Note: the PDK is modified. The flow below ran on IHP SG13G2 with a modified .lib file, in which the cells' delays, pin capacitances and power were randomly rescaled. The results are therefore not those of the original IHP SG13G2. The other PDK files (.lef, .gds, wire RC) are unchanged.

$ cat src/rtl/adder_result_accumulator.sv
// Sums WINDOW consecutive adder results; saturates at the accumulator width and flags overflow.
// Latency: out_valid rises the cycle after the WINDOW-th accepted sample; back-to-back windows run without bubbles.
// Backpressure: while a result is held, in_ready follows out_ready combinationally. Optional `ACCUMULATOR_AVERAGE_EN turns the sum into a rounded average.
module adder_result_accumulator #(
    parameter int WIDTH     = 17,
    parameter int WINDOW    = 4,
    parameter int ACC_WIDTH = 19,
    parameter int CNT_WIDTH = 16
) (
    input  logic                 clk,
    input  logic                 RST,
    input  logic                 in_valid,
    output logic                 in_ready,
    input  logic [WIDTH-1:0]     in_data,
    output logic                 out_valid,
    input  logic                 out_ready,
    output logic [ACC_WIDTH-1:0] out_sum,
    output logic                 out_ovf,
    output logic [CNT_WIDTH-1:0] sample_cnt
);

    // The adder width covers both operands plus one carry bit. The carry bit detects
    // overflow even when in_data is wider than the accumulator.
    localparam int SUM_W = ((WIDTH > ACC_WIDTH) ? WIDTH : ACC_WIDTH) + 1;
    localparam logic [SUM_W-1:0]     ACC_MAX = {{(SUM_W-ACC_WIDTH){1'b0}}, {ACC_WIDTH{1'b1}}};
    localparam logic [CNT_WIDTH-1:0] WIN     = CNT_WIDTH'(WINDOW);

    typedef enum logic [1:0] {
        S_IDLE,
        S_ACCUM,
        S_HOLD
    } state_t;

    state_t               state, state_nxt;
    logic [ACC_WIDTH-1:0] acc, acc_nxt;
    logic                 ovf, ovf_nxt;
    logic [CNT_WIDTH-1:0] cnt, cnt_nxt;

    logic                 accept;
    logic                 start;
    logic                 last;
    logic                 clamp;
    logic [SUM_W-1:0]     base;
    logic [SUM_W-1:0]     sum;
    logic [CNT_WIDTH-1:0] cnt_inc;

    // Handshake and datapath for the sample arriving this cycle.
    always_comb begin
        in_ready = (state != S_HOLD) || out_ready;
        accept   = in_valid && in_ready;
        // An accept in IDLE, or in HOLD while the held result drains, opens a fresh window.
        start    = (state != S_ACCUM);
        base     = start ? '0 : SUM_W'(acc);
        sum      = base + SUM_W'(in_data);
        // The clamp is sticky for the whole window. After saturation acc must never leave all-ones.
        clamp    = (sum > ACC_MAX) || (!start && ovf);
        cnt_inc  = start ? CNT_WIDTH'(1) : cnt + CNT_WIDTH'(1);
        last     = (cnt_inc == WIN);
    end

    // Next-state logic: fold in the accepted sample, or drop to IDLE once the result drains.
    always_comb begin
        state_nxt = state;
        acc_nxt   = acc;
        ovf_nxt   = ovf;
        cnt_nxt   = cnt;
        if (accept) begin
            acc_nxt   = clamp ? {ACC_WIDTH{1'b1}} : sum[ACC_WIDTH-1:0];
            ovf_nxt   = clamp;
            cnt_nxt   = cnt_inc;
            state_nxt = last ? S_HOLD : S_ACCUM;
        end else if ((state == S_HOLD) && out_ready) begin
            state_nxt = S_IDLE;
            cnt_nxt   = '0;
        end
    end

    // State register with synchronous reset. Reset discards any partial window.
    always_ff @(posedge clk) begin
        if (RST) begin
            state <= S_IDLE;
            acc   <= '0;
            ovf   <= 1'b0;
            cnt   <= '0;
        end else begin
            state <= state_nxt;
            acc   <= acc_nxt;
            ovf   <= ovf_nxt;
            cnt   <= cnt_nxt;
        end
    end

    assign out_valid  = (state == S_HOLD);
    assign out_ovf    = ovf;
    assign sample_cnt = cnt;

`ifdef ACCUMULATOR_AVERAGE_EN
    localparam int SHIFT = $clog2(WINDOW);
    localparam int RND_I = (SHIFT == 0) ? 0 : (1 << (SHIFT - 1));

    // A shift can only divide by the window length when that length is a power of two.
    generate
        if ((WINDOW & (WINDOW - 1)) != 0) begin : g_window_not_pow2
            $error("adder_result_accumulator: WINDOW must be a power of two when averaging");
        end
    endgenerate

    logic [ACC_WIDTH:0]   rnd_sum;
    logic [ACC_WIDTH-1:0] rnd_sat;

    // Round half-up. The rounding add saturates so a clamped sum cannot wrap to a small average.
    always_comb begin
        rnd_sum = {1'b0, acc} + (ACC_WIDTH+1)'(RND_I);
        rnd_sat = rnd_sum[ACC_WIDTH] ? {ACC_WIDTH{1'b1}} : rnd_sum[ACC_WIDTH-1:0];
        out_sum = rnd_sat >> SHIFT;
    end
`else
    assign out_sum = acc;
`endif

endmodule

$ cat config.mk
export PLATFORM = ihp-sg13g2
export DESIGN_NAME = adder_result_accumulator
export DESIGN_NICKNAME = d
export VERILOG_FILES = /design/src/rtl/adder_result_accumulator.sv
export SDC_FILE = /design/constraint.sdc
export NUM_CORES = 1
export LEC_CHECK = 0
export BUFFER_PORTS_ARGS = -buffer_cell sg13g2_buf_2
export CELL_PAD_IN_SITES_DETAIL_PLACEMENT = 0
export CELL_PAD_IN_SITES_GLOBAL_PLACEMENT = 1
export CORE_AREA = 20 20 150 153
export CTS_CLUSTER_SIZE = 7
export DETAILED_ROUTE_END_ITERATION = 7
export DIE_AREA = 0 0 170 173
export LIB_FILES = /design/modified/sg13g2_stdcell_typ_1p20V_25C.lib
export PLACE_DENSITY = 0.81
export SLEW_MARGIN = 40
export SYNTH_ARGS = -nofsm -noshare
export SYNTH_HDL_FRONTEND = slang
export SYNTH_SLANG_ARGS = --single-unit
$ cat constraint.sdc
create_clock -name clk -period 1.7 [get_ports clk]
set_input_delay 0.255 -clock clk [delete_from_list [all_inputs] [get_ports clk]]
set_output_delay 0.255 -clock clk [all_outputs]
set_load 0.1 [all_outputs]
$ cat ihp-sg13g2_excerpts/config.mk
# Excerpt of ihp-sg13g2/config.mk
# A value set with ?= is a default, which the design's own settings replace.
export DONT_USE_CELLS += \
sg13g2_lgcp_1 \
sg13g2_sighold \
sg13g2_slgcp_1 \
sg13g2_dfrbp_2
export MIN_ROUTING_LAYER    ?= Metal2
export MAX_ROUTING_LAYER    ?= Metal5
$ cat ihp-sg13g2_excerpts/tech.lef
# Excerpt of ihp-sg13g2/lef/sg13g2_tech.lef
LAYER Metal2
  TYPE ROUTING ;
  DIRECTION VERTICAL ;
  PITCH 0.48 ;
  WIDTH 0.20 ;
END Metal2
LAYER Metal3
  TYPE ROUTING ;
  DIRECTION HORIZONTAL ;
  PITCH 0.42 ;
  WIDTH 0.20 ;
END Metal3
LAYER Metal4
  TYPE ROUTING ;
  DIRECTION VERTICAL ;
  PITCH 0.48 ;
  WIDTH 0.20 ;
END Metal4
LAYER Metal5
  TYPE ROUTING ;
  DIRECTION HORIZONTAL ;
  PITCH 0.42 ;
  WIDTH 0.20 ;
END Metal5
# Excerpt of ihp-sg13g2/lef/sg13g2_stdcell.lef
SITE CoreSite
  CLASS CORE ;
  SIZE 0.48 BY 3.78 ;
END CoreSite
$ cat ihp-sg13g2_excerpts/setRC.tcl
# Excerpt of ihp-sg13g2/setRC.tcl
# Resistance in kohm and capacitance in pF, per um of wire. Final timing uses extracted values instead.
set_layer_rc -layer Metal2 -resistance 2.53519E-03 -capacitance 1.69121E-04
set_layer_rc -layer Metal3 -resistance 1.54329E-03 -capacitance 1.82832E-04
set_layer_rc -layer Metal4 -resistance 6.31424E-04 -capacitance 1.66454E-04
set_layer_rc -layer Metal5 -resistance 6.84051E-04 -capacitance 8.57431E-05
set_wire_rc -signal -resistance 2.07259E-03 -capacitance 1.73072E-04
set_wire_rc -clock -resistance 2.48603E-03 -capacitance 1.44812E-04
$ cat ihp-sg13g2_excerpts/modified/cells.lib
/* Modified .lib (not the original IHP SG13G2 values) */
/* An excerpt, not the whole library; the values are the modified ones that the flow read. It holds,
   for a selection of cell families, the type with the most total area after synthesis. It also
   covers part of the worst setup path after layout. Some of that path's arcs have their delay
   table, with only the index points near the path's slews and loads. Where several tables fit an
   arc's edges, the slowest sets its delay; tables that set no delay on this path are left out.
   Further tables are examples, with their first few index points only. Other cells, attributes and
   tables are omitted. */
/* /design/modified/sg13g2_stdcell_typ_1p20V_25C.lib (modified) */
library (sg13g2_stdcell_typ_1p20V_25C) {
  delay_model : table_lookup;
  capacitive_load_unit (1,pf);
  leakage_power_unit : "1pW";
  time_unit : "1ns";
  voltage_unit : "1V";
  nom_voltage : 1.2;
  power_lut_template (POWER_7x7ds1) {
    variable_1 : input_transition_time;
    variable_2 : total_output_net_capacitance;
  }
  lu_table_template (TIMING_DELAY_7x7ds1) {
    variable_1 : input_net_transition;
    variable_2 : total_output_net_capacitance;
  }
  power_lut_template (passive_POWER_7x1ds1) {
    variable_1 : input_transition_time;
  }
  cell (sg13g2_a221oi_1) {
    area : 14.5152;
    cell_leakage_power : 55.2496;
    pin (Y) {
      direction : "output";
      function : "!((A1*A2)+(B1*B2)+C1)";
      timing () {
        related_pin : "A2";
        timing_sense : negative_unate;
        timing_type : combinational;
        when : "(A1 * B1 * !B2 * !C1)";
        cell_rise (TIMING_DELAY_7x7ds1) {
          index_1 ("0.0186, 0.0966");
          index_2 ("0.001, 0.0234");
          values ( \
            "0.0818485, 0.219613", \
            "0.102733, 0.241364" \
          );
        }
      }
    }
    pin (A1) {
      direction : "input";
      capacitance : 0.00290722;
      rise_capacitance : 0.00288242;
      fall_capacitance : 0.00293201;
    }
    pin (A2) {
      direction : "input";
      capacitance : 0.00294242;
      rise_capacitance : 0.00298974;
      fall_capacitance : 0.00289511;
    }
    pin (B1) {
      direction : "input";
      capacitance : 0.00286604;
      rise_capacitance : 0.00285789;
      fall_capacitance : 0.00287419;
    }
    pin (B2) {
      direction : "input";
      capacitance : 0.00296018;
      rise_capacitance : 0.00302354;
      fall_capacitance : 0.00289682;
    }
    pin (C1) {
      direction : "input";
      capacitance : 0.00279878;
      rise_capacitance : 0.0028747;
      fall_capacitance : 0.00272286;
    }
  }
  cell (sg13g2_and2_1) {
    area : 9.072;
    cell_leakage_power : 60.5484;
    pin (X) {
      direction : "output";
      function : "(A*B)";
      timing () {
        related_pin : "A";
        timing_sense : positive_unate;
        timing_type : combinational;
        cell_rise (TIMING_DELAY_7x7ds1) {
          index_1 ("0.0186, 0.0966, 0.174");
          index_2 ("0.001, 0.0234, 0.039");
          values ( \
            "0.0404415, 0.0824, 0.109059", \
            "0.0600772, 0.102629, 0.129242", \
            "0.0729627, 0.116019, 0.142769" \
          );
        }
      }
    }
    pin (A) {
      direction : "input";
      capacitance : 0.00223745;
      rise_capacitance : 0.00223905;
      fall_capacitance : 0.00223585;
    }
    pin (B) {
      direction : "input";
      capacitance : 0.00223179;
      rise_capacitance : 0.00227876;
      fall_capacitance : 0.00218481;
    }
  }
  cell (sg13g2_buf_8) {
    area : 23.5872;
    cell_leakage_power : 498.737;
    pin (X) {
      direction : "output";
      function : "A";
      timing () {
        related_pin : "A";
        timing_sense : positive_unate;
        timing_type : combinational;
        cell_rise (TIMING_DELAY_7x7ds1) {
          index_1 ("0.0186, 0.0966, 0.174");
          index_2 ("0.001, 0.1872, 0.312");
          values ( \
            "0.0424615, 0.0978204, 0.131159", \
            "0.0711957, 0.127448, 0.160674", \
            "0.0898898, 0.147635, 0.180789" \
          );
        }
      }
    }
    pin (A) {
      direction : "input";
      capacitance : 0.00796618;
      rise_capacitance : 0.00809923;
      fall_capacitance : 0.00783313;
    }
  }
  cell (sg13g2_dfrbpq_1) {
    area : 48.9888;
    cell_leakage_power : 209.312;
    pin (Q) {
      direction : "output";
      function : "IQ";
      timing () {
        related_pin : "CLK";
        timing_sense : non_unate;
        timing_type : rising_edge;
        cell_fall (TIMING_DELAY_7x7ds1) {
          index_1 ("0.0186, 0.0966, 0.174");
          index_2 ("0.0234, 0.039, 0.0648");
          values ( \
            "0.186115, 0.216921, 0.267765", \
            "0.219699, 0.250627, 0.301444", \
            "0.242175, 0.273069, 0.32387" \
          );
        }
      }
    }
    pin (CLK) {
      direction : "input";
      capacitance : 0.00216035;
      rise_capacitance : 0.00231609;
      fall_capacitance : 0.00197865;
      internal_power () {
        rise_power (passive_POWER_7x1ds1) {
          index_1 ("0.0186, 0.0966, 0.174");
          values ( \
            "0.00905838, 0.00874161, 0.00876326" \
          );
        }
      }
    }
    pin (D) {
      direction : "input";
      capacitance : 0.0011073;
      rise_capacitance : 0.00109943;
      fall_capacitance : 0.00111518;
    }
    pin (RESET_B) {
      direction : "input";
      capacitance : 0.00396759;
      rise_capacitance : 0.00397534;
      fall_capacitance : 0.00396114;
    }
    ff (IQ,IQN) {
      clear : "RESET_B'";
      clocked_on : "CLK";
      next_state : "D";
    }
  }
  cell (sg13g2_inv_1) {
    area : 5.4432;
    cell_leakage_power : 27.7214;
    pin (Y) {
      direction : "output";
      function : "!(A)";
      timing () {
        related_pin : "A";
        timing_sense : negative_unate;
        timing_type : combinational;
        cell_rise (TIMING_DELAY_7x7ds1) {
          index_1 ("0.0186, 0.0966");
          index_2 ("0.001, 0.0234, 0.039");
          values ( \
            "0.01748, 0.0721624, 0.108916", \
            "0.0338584, 0.108272, 0.146491" \
          );
        }
      }
    }
    pin (A) {
      direction : "input";
      capacitance : 0.00240866;
      rise_capacitance : 0.00245213;
      fall_capacitance : 0.0023652;
    }
  }
  cell (sg13g2_mux2_1) {
    area : 18.144;
    cell_leakage_power : 86.2186;
    pin (X) {
      direction : "output";
      function : "(!S*A0)+(S*A1)";
      timing () {
        related_pin : "S";
        timing_sense : negative_unate;
        timing_type : combinational;
        when : "(A0 * !A1)";
        cell_fall (TIMING_DELAY_7x7ds1) {
          index_1 ("0.0966, 0.174, 0.3294");
          index_2 ("0.001, 0.0234");
          values ( \
            "0.182312, 0.252277", \
            "0.204862, 0.274702", \
            "0.237209, 0.307149" \
          );
        }
      }
    }
    pin (A0) {
      direction : "input";
      capacitance : 0.00222444;
      rise_capacitance : 0.00225841;
      fall_capacitance : 0.00219046;
    }
    pin (A1) {
      direction : "input";
      capacitance : 0.00230769;
      rise_capacitance : 0.00234152;
      fall_capacitance : 0.00227386;
    }
    pin (S) {
      direction : "input";
      capacitance : 0.00404025;
      rise_capacitance : 0.00407727;
      fall_capacitance : 0.00400322;
    }
  }
  cell (sg13g2_nand2_1) {
    area : 7.2576;
    cell_leakage_power : 56.0595;
    pin (Y) {
      direction : "output";
      function : "!(A*B)";
      timing () {
        related_pin : "A";
        timing_sense : negative_unate;
        timing_type : combinational;
        cell_rise (TIMING_DELAY_7x7ds1) {
          index_1 ("0.0186, 0.0966, 0.174");
          index_2 ("0.001, 0.0234");
          values ( \
            "0.0220365, 0.0842545", \
            "0.0423944, 0.125628", \
            "0.0525539, 0.158409" \
          );
        }
      }
    }
    pin (A) {
      direction : "input";
      capacitance : 0.00282821;
      rise_capacitance : 0.00286909;
      fall_capacitance : 0.00278734;
    }
    pin (B) {
      direction : "input";
      capacitance : 0.00291856;
      rise_capacitance : 0.00303411;
      fall_capacitance : 0.002803;
    }
  }
  cell (sg13g2_nor2_1) {
    area : 7.2576;
    cell_leakage_power : 53.9003;
    pin (Y) {
      direction : "output";
      function : "!(A+B)";
      internal_power () {
        related_pin : "B";
        rise_power (POWER_7x7ds1) {
          index_1 ("0.0186, 0.0966");
          index_2 ("0.001, 0.0234");
          values ( \
            "0.00111646, 0.00132528", \
            "0.00107476, 0.00119868" \
          );
        }
      }
    }
    pin (A) {
      direction : "input";
      capacitance : 0.00301027;
      rise_capacitance : 0.00298206;
      fall_capacitance : 0.00303849;
    }
    pin (B) {
      direction : "input";
      capacitance : 0.00288987;
      rise_capacitance : 0.00296284;
      fall_capacitance : 0.00281689;
    }
  }
  cell (sg13g2_nor3_2) {
    area : 16.3296;
    pin (Y) {
      direction : "output";
      function : "!(A+B+C)";
      timing () {
        related_pin : "A";
        timing_sense : negative_unate;
        timing_type : combinational;
        cell_rise (TIMING_DELAY_7x7ds1) {
          index_1 ("0.0186, 0.0966, 0.174");
          index_2 ("0.001, 0.0468");
          values ( \
            "0.0425904, 0.167453", \
            "0.0578831, 0.184141", \
            "0.0669628, 0.197401" \
          );
        }
      }
    }
    pin (A) {
      direction : "input";
      capacitance : 0.00570209;
      rise_capacitance : 0.00563697;
      fall_capacitance : 0.00576722;
    }
    pin (B) {
      direction : "input";
      capacitance : 0.00569428;
      rise_capacitance : 0.00569265;
      fall_capacitance : 0.00569591;
    }
    pin (C) {
      direction : "input";
      capacitance : 0.00551613;
      rise_capacitance : 0.00568572;
      fall_capacitance : 0.00534653;
    }
  }
  cell (sg13g2_o21ai_1) {
    area : 9.072;
    cell_leakage_power : 60.7872;
    pin (Y) {
      direction : "output";
      function : "!((A1+A2)*B1)";
      timing () {
        related_pin : "A2";
        timing_sense : negative_unate;
        timing_type : combinational;
        cell_rise (TIMING_DELAY_7x7ds1) {
          index_1 ("0.0186, 0.0966");
          index_2 ("0.001, 0.0234");
          values ( \
            "0.0391841, 0.144964", \
            "0.0588913, 0.168835" \
          );
        }
      }
      internal_power () {
        related_pin : "B1";
        rise_power (POWER_7x7ds1) {
          index_1 ("0.0186, 0.0966");
          index_2 ("0.001, 0.0234, 0.039");
          values ( \
            "0.00144996, 0.00188966, 0.00188313", \
            "0.00131865, 0.00168758, 0.00172094" \
          );
        }
      }
    }
    pin (A1) {
      direction : "input";
      capacitance : 0.00293325;
      rise_capacitance : 0.00301384;
      fall_capacitance : 0.00285266;
    }
    pin (A2) {
      direction : "input";
      capacitance : 0.00290632;
      rise_capacitance : 0.00306896;
      fall_capacitance : 0.00274368;
    }
    pin (B1) {
      direction : "input";
      capacitance : 0.00279238;
      rise_capacitance : 0.00287067;
      fall_capacitance : 0.00271409;
    }
  }
  cell (sg13g2_or4_1) {
    area : 14.5152;
    cell_leakage_power : 89.3585;
    pin (X) {
      direction : "output";
      function : "(A+B+C+D)";
      timing () {
        related_pin : "A";
        timing_sense : positive_unate;
        timing_type : combinational;
        cell_rise (TIMING_DELAY_7x7ds1) {
          index_1 ("0.0186, 0.0966, 0.174");
          index_2 ("0.001, 0.0234");
          values ( \
            "0.048636, 0.0987775", \
            "0.0796536, 0.129685", \
            "0.101087, 0.152008" \
          );
        }
      }
    }
    pin (A) {
      direction : "input";
      capacitance : 0.00261373;
      rise_capacitance : 0.00262703;
      fall_capacitance : 0.00260043;
    }
    pin (B) {
      direction : "input";
      capacitance : 0.00252212;
      rise_capacitance : 0.00255757;
      fall_capacitance : 0.00248668;
    }
    pin (C) {
      direction : "input";
      capacitance : 0.00248903;
      rise_capacitance : 0.00254052;
      fall_capacitance : 0.00243755;
    }
    pin (D) {
      direction : "input";
      capacitance : 0.00240611;
      rise_capacitance : 0.00251144;
      fall_capacitance : 0.00230079;
    }
  }
  cell (sg13g2_tiehi) {
    area : 7.2576;
    cell_leakage_power : 22.0651;
    pin (L_HI) {
      direction : "output";
      function : "1";
    }
  }
  cell (sg13g2_xnor2_1) {
    area : 14.5152;
    cell_leakage_power : 79.8545;
    pin (Y) {
      direction : "output";
      function : "!(A^B)";
      timing () {
        related_pin : "B";
        timing_sense : non_unate;
        timing_type : combinational;
        cell_rise (TIMING_DELAY_7x7ds1) {
          index_1 ("0.0186, 0.0966");
          index_2 ("0.001, 0.0234");
          values ( \
            "0.0410118, 0.156783", \
            "0.065632, 0.188114" \
          );
        }
      }
    }
    pin (A) {
      direction : "input";
      capacitance : 0.00624019;
      rise_capacitance : 0.00627703;
      fall_capacitance : 0.00620335;
    }
    pin (B) {
      direction : "input";
      capacitance : 0.00564802;
      rise_capacitance : 0.00567167;
      fall_capacitance : 0.00562438;
    }
  }
}
# results with the modified .lib
; ---- Word-level counts from Yosys, hierarchy flattened
; Cells that the tools add are included.
[totals]
register_bits = 38
input_bits = 21
output_inout_bits = 38
[op_classes]
add_sub_neg = 2
magnitude_cmp = 1
eq_ne = 4
mux = 8
reduce_logical = 7
[op_table]
columns = operator, n
row1 = $mux W16, 3
row2 = $mux W19, 2
row3 = $add A19 B17 Y20, 1
row4 = $gt A20 B19 Y1 const B, 1
row5 = $add A16 B1 Y16 const B, 1
row6 = $eq A16 B3 Y1 const B, 1
row7 = $mux W2, 3
row8 = $logic_and A1 B1 Y1, 3
row9 = $eq A2 B2 Y1 const B, 1
row10 = $logic_or A1 B1 Y1, 2
row11 = $ne A2 B1 Y1 const B, 1
row12 = $ne A2 B2 Y1 const B, 1
row13 = $reduce_bool A2 Y1, 1
row14 = $logic_not A1 Y1, 1

; ---- Longest topological paths before layout
[depth]
ltp_word = 6
ltp_mapped = 15
mapped_depth_nobuf = 11

; ---- Worst setup path before layout
; No wires, ideal clock.
[synth_timing]
kind = flip-flop to flip-flop
startpoint = register state[0]
endpoint = register cnt[10] (netlist: sample_cnt[10])
setup_ps = 106
arrival_ps = 1716
setup_slack_ps = -122
stages_incl_launch_ff = 12
period_less_slack_ps = 1822
path_cell_list = dfrbpq_1 > nand2b_1 > inv_1 > nand2b_1 > and2_1 > buf_4 > nand2_1 > buf_1 > buf_1 > a21oi_1 > o21ai_1 > a21oi_1
[synth_lines]
columns = item, line
row1 = start: declaration, 34  ; state_t state, state_nxt;
row2 = start signal: assignment, 86  ; state <= state_nxt;
row3 = $eq A2 B2 Y1, n/a
row4 = net out_valid, 15  ; output logic out_valid,
row5 = $logic_and A1 B1 Y1, 72  ; end else if ((state == S_HOLD) && out_ready) begin
row6 = $reduce_bool A2 Y1 (no source line), n/a
row7 = end signal: assignment, 89  ; cnt <= cnt_nxt;
row8 = end: declaration, 37  ; logic [CNT_WIDTH-1:0] cnt, cnt_nxt;
; The timed path passes the listed nets, and every way through them passes these cells.
; A chain may end at the register's enable or synchronous reset.

; ---- Final worst setup path
[layout_timing]
startpoint = register acc[2] (netlist: out_sum[2])
endpoint = register acc[14] (netlist: out_sum[14])
[layout_via]
elab_chain_len = 5
[layout_rtl]
columns = item, line
row1 = start: declaration, 35  ; logic [ACC_WIDTH-1:0] acc, acc_nxt;
row2 = start signal: assignment, 87  ; acc <= acc_nxt;
row3 = $mux W19 *, 53  ; base = start ? '0 : SUM_W'(acc);
row4 = $add A19 B17 Y20 *, 54  ; sum = base + SUM_W'(in_data);
row5 = $gt A20 B19 Y1, 56  ; clamp = (sum > ACC_MAX) || (!start && ovf);
row6 = $logic_or A1 B1 Y1, 56
row7 = $mux W19 *, 68  ; acc_nxt = clamp ? {ACC_WIDTH{1'b1}} : sum[ACC_WIDTH-1:0];
; Mark *: on every way between the ends. The rest lies on a longest branch, timed or not.

; ---- Use of the excerpt's cells after synthesis
[synth_cells_by_type]
columns = cell_type, n, total_area_um2
row1 = dfrbpq_1, 38, 1861.6
row2 = o21ai_1, 60, 544.3
row3 = nor2_1, 65, 471.7
row4 = a221oi_1, 28, 406.4
row5 = buf_8, 13, 306.6
row6 = xnor2_1, 19, 275.8
row7 = nand2_1, 33, 239.5
row8 = and2_1, 21, 190.5
row9 = inv_1, 30, 163.3
row10 = mux2_1, 4, 72.6
row11 = nor3_2, 1, 16.3
row12 = or4_1, 1, 14.5
row13 = tiehi, 1, 7.3
row14 = types not in the excerpt (25), 202, 2080.3
row15 = all cells, 516, 6650.8

; ---- Slew, load and delay along the final worst setup path
; Loads are pin plus wire capacitance. Wire resistance can move a delay away from a plain table lookup.
[layout_launch]
kind = flip-flop to flip-flop
launch_clock_arrival_ns = 0.1652
[layout_arcs]
columns = cell_type, arc, edges, input_wire_delay_ns, in_slew_ns, load_cap_pF, cell_delay_ns, t_out_ns
row1 = dfrbpq_1, CLK->Q, rise->fall, 0.0000, 0.0320, 0.0350, 0.2147, 0.3798
row2 = nand2_1, A->Y, fall->rise, 0.0004, 0.1002, 0.0118, 0.0832, 0.4634
row3 = nand2_1, B->Y, rise->fall, 0.0001, 0.0675, 0.0065, 0.0730, 0.5366
row4 = o21ai_1, A2->Y, fall->rise, 0.0000, 0.0521, 0.0100, 0.0909, 0.6275
row5 = nand4_1, C->Y, rise->fall, 0.0001, 0.0885, 0.0072, 0.1481, 0.7757
row6 = a21o_2, A2->X, fall->fall, 0.0001, 0.1116, 0.0183, 0.1322, 0.9079
row7 = a22oi_1, B2->Y, fall->rise, 0.0003, 0.0361, 0.0190, 0.1124, 1.0206
row8 = a221oi_1, A2->Y, rise->fall, 0.0003, 0.1310, 0.0080, 0.0915, 1.1124
row9 = nor3_2, A->Y, fall->rise, 0.0001, 0.0693, 0.0164, 0.0948, 1.2072
row10 = xnor2_1, B->Y, rise->rise, 0.0002, 0.0857, 0.0104, 0.1132, 1.3206
row11 = mux2_1, S->X, rise->fall, 0.0001, 0.1027, 0.0065, 0.2013, 1.5220
row12 = a221oi_1, A2->Y, fall->rise, 0.0001, 0.0463, 0.0028, 0.1006, 1.6227
[layout_capture]
arrival_ns = 1.6228
t_required_ns = 1.7498
setup_slack_ns = 0.1271

# results with the modified .lib
==> impl_metrics.toml <==
[setup_path]
critPathMaxStageDelay_ps = 210
path_buf_inv = 0
end_kind = "register"
worstPathArrival_ps = 1620
worstSetupPathType = "register to register"
required_ps = 1750
worstPathCellList = "nand2_1 > nand2_1 > o21ai_1 > nand4_1 > a21o_2 > a22oi_1 > a221oi_1 > nor3_2 > xnor2_1 > mux2_1 > a221oi_1"
critPathMaxFanout = 8
critical-path-top-delay-family = "compound AO/OA/AOI/OAI gates"
cp-start-kind = "register"
crit_slowest_cell = "dfrbpq_1"
rr_startpoint = "out_sum[2]"
startpoint = "out_sum[2]"

[final_layout]
area_delta_synth_final_pct = 9.49
design_area_um2 = 7280
diodes = 0
n_fill_cell = 1108
postLayoutCoreUtil_pct = 43.7
nets = 640
layout-drive-gt1-share_pct = 12.9
instances_no_fill = 619

[logic_synthesis]
syn_area_um2 = 6650
synthFlopType = "dfrbpq_1"
syn_inst = 516
ys_ff_latch = 38
avgSynthCellArea_um2 = 12.9
yosysUniqueCellTypes = 38
yosysSeqAreaShare_pct = 28.0
yosys_warnings = 1

[floorplan]
die_w_um = 170
ios = 59
core_um2 = 16700
die_area_um2 = 29400
tapCellCount = 0
initial_core_util_pct = 39.9
chipHeight_um = 173
rows = 34

[placed_design]
port_buffers = 58
hpwl_um = 12200
dp_slack_ps = 36.7
dp_cells = 606
placed_cell_area_um2 = 7120
place_congestion = 0.510

[sta]
worstMarginPinSlew_ps = 284
fin_ws_ps = 127
slew_viol_final = 0
setup_tns_ps = 0
fmax_mhz = 636
rsz0062_at_grt = "no"
whs_ps = 203
period_minus_slack_ps = 1570
slew_headroom_pct = 88.7
setup_viol = 0
finalHoldViolCount = 0
drv_fanout = 0
skew_ps = 5.93
period_share_pct = 92.5

[flow_run]
cap_violations = 0

[drt]
via_count = 3867
via_per_inst = 6.25
drtPass1Iterations = 4
wl_per_cell_um = 24.5
wl_um = 15200
drc = 0
drtIter0Drc = 214
drtAntennaViolNets = 0

[clock_tree]
cts_buffers = 9
clk_pin_slew_ps = 40
cts.sinks = 38
htreeDepth = 3
max-clock-path-buffers = 2
cts_tree = "done"
cts_hold_buf = 0
worstSkewPairLatency_ps = 170
clock-root-buffer = "buf_4"

[power_and_ir_drop]
fin_total_pwr_mw = 1.91
powerDensity_nw_per_um2 = 263
p_leak_nw = 242
ir_drop_mv = 2.60

[global_route]
grt_overflow_total = 0
grt_max_degree = 9
grt_pass1_wl_um = 24700
track_usage_pct = 7.06
antenna_found_initial = 0
grt_pass1_vias = 3998

[status]
outcome = "finished, final reports clean"

[hold_path]
hp-class = "primary input to register"
hp-start = "RST"
-- synthesized netlist by cell type (2+ instances only) --
cell / instances / share of area (%)
buf_2: 2 / 0.27
a22oi_1: 21 / 3.4
a21o_1: 10 / 1.9
nand2_1: 33 / 3.6
and4_1: 3 / 0.65
and2_1: 21 / 2.9
nand2b_1: 9 / 1.2
and3_1: 11 / 2.1
nor2_1: 65 / 7.1
xnor2_1: 19 / 4.1
nor3_1: 13 / 1.8
buf_8: 13 / 4.6
xor2_1: 4 / 0.87
o21ai_1: 60 / 8.2
dfrbpq_1: 38 / 28
a221oi_1: 28 / 6.1
buf_4: 11 / 2.4
a21oi_1: 36 / 4.9
nor2b_1: 4 / 0.55
mux2_1: 4 / 1.1
buf_1: 27 / 2.9
inv_1: 30 / 2.5
nand3b_1: 5 / 0.95
nand4_1: 10 / 1.6
nor4_1: 9 / 1.5
nand3_1: 18 / 2.5
-- state kept, by name, indices dropped and copies added (netlist names) --
register	flops
out_sum	19
out_ovf	1
sample_cnt	16
state	2
-- timing repair --
| item | 4_1_cts | 5_1_grt |
|---|---|---|
| resized for setup | 0 | 1 |
| setup endpoints to repair | 0 | 5 |
| setup buffers | 0 | 2 |
| endpoints found under the hold margin | 0 | 0 |
-- path summary, 6_finish.rpt --
| check | end | depth (start not counted) | slack (ps) |
|---|---|---|---|
| hold reg to reg | out_sum[18] | 2 | 270 |
| setup reg to reg | out_sum[14] | 11 | 130 |
| setup / recovery | out_sum[14] | 11 | 130 |
| hold / removal | state[1] | 2 | 200 |
-- routing by layer --
layer	share of wire (%)	global-route usage [%]	routed length, um	vias up
Metal5	0	0	0	-
Metal4	2.6	0	388	0
Metal3	46	11.8	7030	72
Metal2	51	16.9	7770	1778
Metal1	-	-	-	2017
-- logic make-up after synthesis --
kind of cell              Yosys count  share of synthesized area (%)
muxes                               4                           1.09
and+or+nand+nor                   209                           28.0
xor gates and xnor gates           23                           5.02
DFF                                38                           28.0
buffers and inverters              85                           13.0
other                               1                          0.109
AOI/OAI and AO/OA                 156                           24.8
-- cell type report --
| type | instances | area [um2] | area share [%] |
|---|---|---|---|
| multi-input combinational | 392 | 3920 | 53.9 |
| sequential | 38 | 1860 | 25.6 |
| timing repair buffer | 109 | 907 | 12.5 |
| tie | 38 | 276 | 3.79 |
| inverter | 31 | 172 | 2.37 |
| clock buffer | 9 | 131 | 1.79 |
| clock inverter | 2 | 10.9 | 0.149 |
-- where the power goes --
part | internal [mW] | switching, mW | total, mW
sequential | 1.03 | 0.0349 | 1.07
combinational | 0.113 | 0.371 | 0.484
clock | 0.155 | 0.209 | 0.364
total | 1.30 | 0.614 | 1.91
-- placed cells by master, fill, tap and decap left out, drive strengths merged, types with 11 or more instances in the layout --
master	n
buf	118
nor2	66
o21ai	60
tiehi	38
dfrbpq	38
a21oi	36
nand2	33
inv	33
a221oi	28
and2	21
a22oi	21
xnor2	19
nand3	18
nor3	14
and3	11
a21o	11
(Power assumes the default switching activity.)
